--- src/rtl/leading_normalizer.sv ---
// leading_normalizer: two-stage valid/ready pipeline that strips the run of
// leading BIT-valued bits from each word by shifting it left, refilling the
// vacated LSBs with BIT, and reports how many bits were removed.
// Stage 1 registers the word together with its leading-run count; stage 2
// holds the shifted result on the output ports.
module leading_normalizer #(
  parameter int   WIDTH       = 12,
  parameter logic BIT         = 1'b0,
  parameter int   COUNT_WIDTH = $clog2(WIDTH + 1)
) (
  input  logic                   clk,
  input  logic                   reset,
  input  logic                   inValid,
  output logic                   inReady,
  input  logic [WIDTH-1:0]       inVector,
  output logic                   outValid,
  input  logic                   outReady,
  output logic [WIDTH-1:0]       outVector,
  output logic [COUNT_WIDTH-1:0] outShift,
  output logic                   outAllLeading
);

  // Number of consecutive BIT-valued bits starting at the MSB (WIDTH if all).
  function automatic logic [COUNT_WIDTH-1:0] lead_count(input logic [WIDTH-1:0] v);
    logic [COUNT_WIDTH-1:0] c;
    logic                   run;
    c   = '0;
    run = 1'b1;
    for (int i = WIDTH - 1; i >= 0; i--) begin
      if (run && (v[i] == BIT)) begin
        c = c + 1'b1;
      end else begin
        run = 1'b0;
      end
    end
    return c;
  endfunction

  logic                   s1_valid_r;
  logic [WIDTH-1:0]       s1_vector_r;
  logic [COUNT_WIDTH-1:0] s1_count_r;
  logic                   s2_load_s;
  logic [WIDTH-1:0]       shifted_s;
  logic [WIDTH-1:0]       fill_s;
  logic [WIDTH-1:0]       next_vector_s;

  // Stage 2 can take a word when it is empty or its word leaves this edge;
  // stage 1 drains on the same condition, so inReady never looks at inValid.
  assign s2_load_s = !outValid || outReady;
  assign inReady   = !s1_valid_r || s2_load_s;

  // Left shift by the stage-1 count with the vacated LSBs filled with BIT;
  // a shift by WIDTH produces an all-fill word.
  always_comb begin
    shifted_s = s1_vector_r << s1_count_r;
    if (BIT == 1'b1) begin
      fill_s = ~({WIDTH{1'b1}} << s1_count_r);
    end else begin
      fill_s = '0;
    end
    next_vector_s = shifted_s | fill_s;
  end

  // Stage 1: capture the accepted word and its leading-run count.
  always_ff @(posedge clk or posedge reset) begin
    if (reset) begin
      s1_valid_r  <= 1'b0;
      s1_vector_r <= '0;
      s1_count_r  <= '0;
    end else if (inReady) begin
      s1_valid_r <= inValid;
      if (inValid) begin
        s1_vector_r <= inVector;
        s1_count_r  <= lead_count(inVector);
      end
    end
  end

  // Stage 2: registered outputs, held stable while the consumer stalls.
  always_ff @(posedge clk or posedge reset) begin
    if (reset) begin
      outValid      <= 1'b0;
      outVector     <= '0;
      outShift      <= '0;
      outAllLeading <= 1'b0;
    end else if (s2_load_s) begin
      outValid <= s1_valid_r;
      if (s1_valid_r) begin
        outVector     <= next_vector_s;
        outShift      <= s1_count_r;
        outAllLeading <= (s1_count_r == COUNT_WIDTH'(WIDTH));
      end
    end
  end

endmodule

--- config.mk ---
export PLATFORM = asap7
export DESIGN_NAME = leading_normalizer
export DESIGN_NICKNAME = d
export VERILOG_FILES = /design/src/rtl/leading_normalizer.sv
export SDC_FILE = /design/constraint.sdc
export NUM_CORES = 1
export LEC_CHECK = 0
export BUFFER_PORTS_ARGS = -buffer_cell BUFx2_ASAP7_75t_R
export CELL_PAD_IN_SITES_DETAIL_PLACEMENT = 0
export CELL_PAD_IN_SITES_GLOBAL_PLACEMENT = 1
export CORE_UTILIZATION = 50
export CORNER = TC
export CTS_BUF_LIST = BUFx4_ASAP7_75t_R
export CTS_CLUSTER_SIZE = 14
export DETAILED_ROUTE_END_ITERATION = 16
export PLACE_DENSITY = 0.84
export RECOVER_POWER = 50
export SKIP_LAST_GASP = 1
export SLEW_MARGIN = 20
export SYNTH_ARGS = -nofsm -noshare
export SYNTH_HDL_FRONTEND = slang
export SYNTH_SLANG_ARGS = --single-unit
--- constraint.sdc ---
# times in ps, capacitances in fF
create_clock -name clk -period 530 [get_ports clk]
set_input_delay 26.5 -clock clk [delete_from_list [all_inputs] [get_ports clk]]
set_output_delay 26.5 -clock clk [all_outputs]
set_load 0.5 [all_outputs]
# Yosys cells after proc, flatten, opt, wreduce, memory -nomap -nowiden

Index checks and enable logic that the tools add are counted.

Register bits after elaboration: 35
Input port bits: 16
Output and inout bits: 19

Add/subtract/negate cells: 11
Equal/unequal tests: 1
Shifts and indexed selects: 1
Mux-type cells: 67
Bitwise operators: 11
Reductions and logical operators: 17

Operators by type and width:

| cell                                         | number |
|---|---|
| two-way mux 4 bit                            | 33 |
| adder 4 x 1 -> 4 bit (second input constant) | 11 |
| two-way mux 1 bit                            | 34 |
| << shifter 12 x 4 -> 12 bit                  | 1 |
| logical AND 1 bit                            | 11 |
| NOT 1 bit                                    | 11 |
| equality test 4 bit (second input constant)  | 1 |
| AND reduction 2 bit                          | 2 |
| logical NOT 1 bit                            | 2 |
| logical OR 1 bit                             | 2 |

# Longest topological paths before layout

Gate-level depths: netlist of the first run.

Word-level depth: 46
Depth in mapped cells: 6
Depth with buffers taken out: 5

# Worst setup path before layout of the first run

No wires, ideal clock.

Path type: reg2reg
Start: reg s1_count_r[0]
End: reg outVector[6]
Library setup time: 21.4 ps
Arrival time: 217.2 ps
Data required time: 508.6 ps
Path slack: 291.5 ps
Stages on the path, launching flop included: 7
Buffers on the path: 1
Path through: DFFASRHQNx1 > INVx2 > BUFx3 > AND3x1 > AO21x1 > AND4x1 > AO221x1

Longest elaborated chain between the ends: 1

RTL lines:

| what                        | RTL line | text |
|---|---|---|
| start, declared             | 41       | `logic [COUNT_WIDTH-1:0] s1_count_r;` |
| start signal, assigned      | 74       | `s1_count_r <= lead_count(inVector);` |
| << shifter 12 x 4 -> 12 bit | 55       | `shifted_s = s1_vector_r << s1_count_r;` |
| end signal, assigned        | 89       | `outVector <= next_vector_s;` |
| end, declared               | 18       | `output logic [WIDTH-1:0] outVector,` |

Every way passes these cells.
A chain may end at the register's enable or synchronous reset.

# Final worst setup path of the first run

Start: reg s1_valid_r
End: reg s1_count_r[0]

Longest elaborated chain between the ends: 3

RTL lines:

| what                                 | RTL line | text |
|---|---|---|
| start, declared                      | 39       | `logic s1_valid_r;` |
| start signal, assigned               | 71       | `s1_valid_r <= inValid;` |
| logical NOT 1 bit                    | 50       | `assign inReady = !s1_valid_r \|\| s2_load_s;` |
| logical OR 1 bit                     | 50       |  |
| AND reduction 2 bit (no source line) | -        |  |

Every way passes these cells.

==> results of run 1 <==
[power breakdown]
part           switching (mW)  leakage [nW]  internal [mW]
logic                  0.0364          15.4         0.0439
clock network          0.0256         0.819         0.0213
registers              0.0113          6.18         0.0845
[cells in the mapped netlist (4+ instances only)]
cell type                 n  share of area
AND2x2_ASAP7_75t_R        9          0.027
AND3x1_ASAP7_75t_R        8          0.024
AO21x1_ASAP7_75t_R       30          0.089
AO221x1_ASAP7_75t_R       5          0.025
AOI21x1_ASAP7_75t_R       4          0.016
BUFx2_ASAP7_75t_R         8          0.020
DFFASRHQNx1_ASAP7_75t_R  35           0.45
INVx1_ASAP7_75t_R        35          0.052
NAND2x1_ASAP7_75t_R      15          0.045
NOR2x1_ASAP7_75t_R        5          0.015
OA211x2_ASAP7_75t_R      13          0.052
OA21x2_ASAP7_75t_R       22          0.076
OR3x1_ASAP7_75t_R         4          0.012
OR4x1_ASAP7_75t_R         4          0.014
[layer usage]
metal,vias up,GRT usage,share of wire,wire length [µm]
M7,-,0,0,0
M6,0,0,0,0
M5,0,0.0246,0.032,17
M4,16,0.0295,0.085,45
M3,96,0.158,0.49,260
M2,1196,0.161,0.39,207
M1,875,-,-,-
[layout by cell type, fill, tap and decap left out, drive strengths merged]
cell,n
AOI21,4
AND4,2
OR4,4
AO221,5
AO22,1
NOR2,5
AOI211,2
OR3,4
AND2,9
TIEHI,35
DFFASRHQN,35
AO21,30
OAI21,1
NAND2,15
BUF,55
AND5,3
AO32,2
AND3,8
INV,38
AOI22,2
OA21,22
OA211,13
OR2,3
[worst max path at each step]
stage,to,from,cells past startpoint,slack [ps]
global placement,s1_count_r[0]$_DFFE_PP0P_,s1_valid_r$_DFFE_PP0P_,4,203
global route,s1_count_r[1]$_DFFE_PP0P_,s1_valid_r$_DFFE_PP0P_,4,185
finish,s1_count_r[0]$_DFFE_PP0P_,s1_valid_r$_DFFE_PP0P_,4,197
floorplan,outVector[6]$_DFFE_PP0P_,s1_count_r[0]$_DFFE_PP0P_,6,291
detailed placement,s1_count_r[0]$_DFFE_PP0P_,s1_valid_r$_DFFE_PP0P_,4,201
CTS,s1_count_r[0]$_DFFE_PP0P_,s1_valid_r$_DFFE_PP0P_,4,198
[tightest hold or removal path, delay by kind of cell]
family,cells,cell delay (ps)
AND/OR/NAND/NOR,1,9
buffers and inverters,2,38
[registers in the layout, indices dropped and copies added, names as in the netlist]
register,count
outAllLeading,1
s1_valid_r,1
outVector,12
s1_vector_r,12
s1_count_r,4
outValid,1
outShift,4
[stage by stage]
stage	utilization	hold WS, ps
2_1_floorplan	-	23.3
3_3_place_gp	0.592	44.1
3_5_place_dp	0.592	44.6
4_1_cts	0.623	3.09
5_1_grt	0.623	3.20
6_report	0.623	2.51
[final cells by class]
type                            instances  share of cell area
Sequential cell                        35               0.370
Timing Repair Buffer                   49              0.0997
Multi-Input combinational cell        135               0.377
Tie cell                               35              0.0427
Clock inverter                          2             0.00325
Tap cell                               56              0.0456
Inverter                               36              0.0443
Clock buffer                            6              0.0171
[what timing repair did]
item,4_1_cts,5_1_grt
endpoints found under the hold margin,13,0
setup buffers,0,0
hold buffers,14,0
[kinds of logic (layout without fill, tap and decap cells)]
logic type / after synthesis / count (layout) / synth area share
and+or+nand+nor: 53 / 53 / 0.164
buffers and inverters: 48 / 93 / 0.0878
DFF: 35 / 35 / 0.451
AOI/OAI and AO/OA: 82 / 82 / 0.296
other: 1 / 35 / 0.00149
==> impl_metrics.toml, run 1 <==
[status]
run_status = "finished, final reports clean"

[flow_run]
drv_cap = 0

[detailed_routing]
drt.antenna.violating_nets = 0
route.vias.total = 2183
detail_route.drc_violations = 0
drt-vias-per-instance = 6.17
first_iter_violations = 51
dr.pass1.iters = 4
route.detailed.wl_per_inst_um = 1.50
drt-total-wl_um = 531

[finish]
final-seq-area_um2 = 13.3
layout.cell_area.non_filler_um2 = 35.8
nets = 313
multiInputGateArea_um2 = 13.5
instances_no_fill = 354
area_growth_pct = 21.9
antennaDiodeCount = 0
share_of_final_layout_standard_cells_stronger_than_drive_strength_1 = 0.352
fillers = 343

[placement]
placed_cells_incl_taps = 332
dpl_cell_area_um2 = 34.1
port_buffers = 34
dp_hpwl_um = 395
placement.setup.worst_slack_ps = 201
gp_congestion = 0.539

[sta]
maxSlewHeadroom = 0.419
clock-skew-final_ps = 3.16
period_needed_ps = 333
final_hold_viol_count = 0
timing.final.crit_share = 0.628
worst_pin_slew_ps = 186
rsz_0062_raised_after_global_routing = "false"
finalSetupViolCount = 0
max_freq_mhz = 3000
worst_slack_ps = 197
setup_tns_ps = 0
drv_slew = 0

[critical_path]
critical_path.top_delay_family = "simple AND/OR/NAND/NOR gates"
timing.critical_path.cells = "OR3x1 -> NAND2x1 -> AO21x1 -> OA21x2"
start_kind = "flip-flop"
worst_path_largest_cell_delay_ps = 105
crit-reg2reg-capture = "s1_count_r[0]$_DFFE_PP0P_"
worst-endpoint-required_ps = 571
critical_path.endpoint_type = "flip-flop"
crit_slowest_cell = "NAND2x1_ASAP7_75t_R"
critPathBufInv = 0
path_class = "reg -> reg"
critical_path_arrival_ps = 374
r2r.worst_path.cells = 4
critical_path.max_fanout = 23
critical_path.reg2reg.startpoint = "s1_valid_r$_DFFE_PP0P_"
setup.reg_to_reg.worst_slack_ps = 197

[die]
initial_core_util = 0.511
fp.coreArea_um2 = 57.6
fp.dieH_um = 9.67
floorplan.rows = 28
die_area_um2 = 93.5
boundaryPins = 35
dieWidth_um = 9.67

[synth]
number_of_warnings_printed_during_yosys_synthesis = 1
asyncSetResetFlopFracSynth = 1.00
register_area_share_after_synthesis = 0.451
synth_area_per_cell_um2 = 0.134
synth_area_um2 = 29.4
yosysUniqueCellTypes = 26
synth_top_flop_cell = "DFFASRHQNx1_ASAP7_75t_R"
ys_seq_elements = 35
synthCells = 219

[global_route]
grt_start_max_net_pins = 36
first_global_vias = 2046
grt_util_all_layers = 0.0766
grt_pass1_wl_um = 901
overflow = 0

[hold_path]
hold_start = "inValid"
min_to = "s1_valid_r$_DFFE_PP0P_"
timing.hold.worst.class = "in -> reg"
worstHoldPathCells = 3

[clock_tree]
cts_made_buffers = 5
insertion_delay_ps = 55
cts_max_path_buffers = 2
htreeDepth = 2
clock_tree.root_cell = "BUFx4_ASAP7_75t_R"
clock_sinks = 35
clk_transition_reported_paths_ps = 21
tritoncts = "built"
post_cts_resized = 0

[power]
vdd_drop_max_mv = 1.54
power.leakage_nw = 22.4
finalPower_mw = 0.223
p_per_area_nw_per_um2 = 6220
(Power assumes the default switching activity.)
==> run 2, diff against run 1 <==
- CORE_UTILIZATION: 50 -> 42
- PLACE_DENSITY: 0.84 -> 0.75
- clock period: 530 -> 300 ps (I/O delays scaled with it)
==> run 2 against run 1 <==
Non-clock buffer count is 12 higher. Via count is 1.1% higher. Clock-buffer cell count stayed put. Sequential power is 68% higher. Design area is 2.8% higher. Cell count is 4.0% higher. Sequential share of layout area is 1.0 points lower. Largest cell class unchanged. Largest power group unchanged.
==> impl_metrics.toml, run 2 (synthesis gave the netlist of run 1 again) <==
[die]
boundaryPins = 35
die_area_um2 = 107
fp.dieH_um = 10.4
initial_core_util = 0.437
dieWidth_um = 10.4
fp.coreArea_um2 = 67.4
floorplan.rows = 30

[global_route]
top_usage_layer = "M2"
grt_start_max_net_pins = 36
grt_util_m4 = 0.0216
grt_util_all_layers = 0.0649
globalRoutem3Util = 0.126
first_global_vias = 2009
grtUsagem2 = 0.147
grt_pass1_wl_um = 911
overflow = 0

[placement]
dp_hpwl_um = 425
gp_congestion = 0.537
dpl_cell_area_um2 = 34.9
port_buffers = 34

[status]
run_status = "finished, final reports clean"

[sta]
max_freq_mhz = 4030
clock-skew-final_ps = 3.32
fin_hold_ws_ps = 1.24
setup_tns_ps = 0
rsz_0062_raised_after_global_routing = "false"
maxSlewHeadroom = 0.542
drv_slew = 0
timing.final.crit_share = 0.826
worst_pin_slew_ps = 146
finalSetupViolCount = 0
period_needed_ps = 248
final_hold_viol_count = 0

[finish]
layout.cell_area.non_filler_um2 = 36.9
biggestRegsByFlops = "outVector: 12 flops, s1_vector_r: 12 flops"
area_growth_pct = 25.3
share_of_final_layout_standard_cells_stronger_than_drive_strength_1 = 0.373
fillers = 411
final_common_cell = "BUFx2_ASAP7_75t_R"
antennaDiodeCount = 0
nets = 325
most-common-layout-cells = "55 x BUFx2_ASAP7_75t_R, 35 x INVx1_ASAP7_75t_R, 35 x DFFASRHQNx1_ASAP7_75t_R, 35 x TIEHIx1_ASAP7_75t_R, 30 x AO21x1_ASAP7_75t_R"

[detailed_routing]
drt-total-wl_um = 545
route.vias.total = 2208
drt.antenna.violating_nets = 0
detail_route.drc_violations = 0
drt-vias-per-instance = 6.00
route.detailed.wl_per_inst_um = 1.48
first_iter_violations = 47
dr.pass1.iters = 3

[critical_path]
r2r.worst_path.cells = 6
crit-reg2reg-capture = "outVector[11]$_DFFE_PP0P_"
start_kind = "flip-flop"
path_class = "reg -> reg"
critical_path_arrival_ps = 296
critical_path.reg2reg.startpoint = "s1_count_r[1]$_DFFE_PP0P_"
critical_path.endpoint_type = "flip-flop"
critical_path.max_fanout = 22
setup.reg_to_reg.worst_slack_ps = 52
worst-endpoint-required_ps = 348

[clock_tree]
clock_tree.root_cell = "BUFx4_ASAP7_75t_R"
htreeDepth = 2
clk_transition_reported_paths_ps = 20
insertion_delay_ps = 54
cts_setup_buffers = 0
tritoncts = "built"
post_cts_resized = 0
clock_sinks = 35
cts_max_path_buffers = 2
cts_made_buffers = 5
cts_hold_repair.buffers = 17

[power]
switching_share = 0.321
power.leakage_nw = 23.5
power.share.combinational = 0.394
finalPower_mw = 0.393
p_per_area_nw_per_um2 = 10700
vdd_drop_max_mv = 2.36
seq_power_share = 0.410
proportion_of_power_drawn_by_the_clock_network = 0.195
p_int_mw = 0.267
netSwitchingPower_mw = 0.126

[hold_path]
min_to = "s1_vector_r[5]$_DFFE_PP0P_"
hold_start = "inVector[5]"
timing.hold.worst.class = "in -> reg"
worstHoldPathCells = 3

[flow_run]
drv_cap = 0
run 2: layout make-up:
| type | count | area (µm²) | area share |
|---|---|---|---|
| multi-input cells | 135 | 13.5 | 0.367 |
| tie cells | 35 | 1.53 | 0.0415 |
| well taps | 60 | 1.75 | 0.0475 |
| inverters | 36 | 1.59 | 0.0431 |
| clock buffers | 6 | 0.612 | 0.0166 |
| flip-flops and latches | 35 | 13.3 | 0.360 |
| repair buffers | 61 | 4.59 | 0.125 |
run 2: how the worst max path moves through the flow:
stage / startpoint / to / depth (start not counted)
after floorplan: s1_count_r[0]$_DFFE_PP0P_ / outVector[6]$_DFFE_PP0P_ / 6
after global placement: outValid$_DFFE_PP0P_ / s1_vector_r[11]$_DFFE_PP0P_ / 4
after detailed placement: s1_count_r[1]$_DFFE_PP0P_ / outVector[10]$_DFFE_PP0P_ / 6
after CTS: s1_count_r[1]$_DFFE_PP0P_ / outVector[10]$_DFFE_PP0P_ / 6
after global routing: s1_count_r[1]$_DFFE_PP0P_ / outVector[10]$_DFFE_PP0P_ / 6
final: s1_count_r[1]$_DFFE_PP0P_ / outVector[11]$_DFFE_PP0P_ / 6
run 2: routing by layer:
| metal | wire length (µm) | part of all wire |
|---|---|---|
| M7 | 0 | 0 |
| M6 | 0 | 0 |
| M5 | 17 | 0.031 |
| M4 | 37 | 0.068 |
| M3 | 263 | 0.48 |
| M2 | 226 | 0.41 |
run 2: per-stage QoR:
stage | std cells | worst slack [ps] | util
finish | 368 | 52.1 | 0.547
global route | 368 | 45.8 | 0.547
CTS | 366 | 53.3 | 0.545
detailed placement | 343 | 56.8 | 0.518
global placement | 343 | 57.4 | 0.518
floorplan | 253 | 61.5 | -
run 2: critical path: stages (launching register included):
cell	delay [ps]
DFFASRHQNx1_ASAP7_75t_R	60
BUFx3_ASAP7_75t_R	41
NAND2x1_ASAP7_75t_R	12
OA211x2_ASAP7_75t_R	36
AO21x1_ASAP7_75t_R	27
OA211x2_ASAP7_75t_R	33
AO221x1_ASAP7_75t_R	32
run 2: power groups by stage:
stage                     registers (mW)  clock network (mW)  logic (mW)
after CTS                          0.162              0.0783       0.156
after global routing               0.163              0.0827       0.165
final                              0.161              0.0768       0.155
after detailed placement           0.165                   0       0.152
after floorplan                    0.165                   0       0.116
after global placement             0.165                   0       0.152
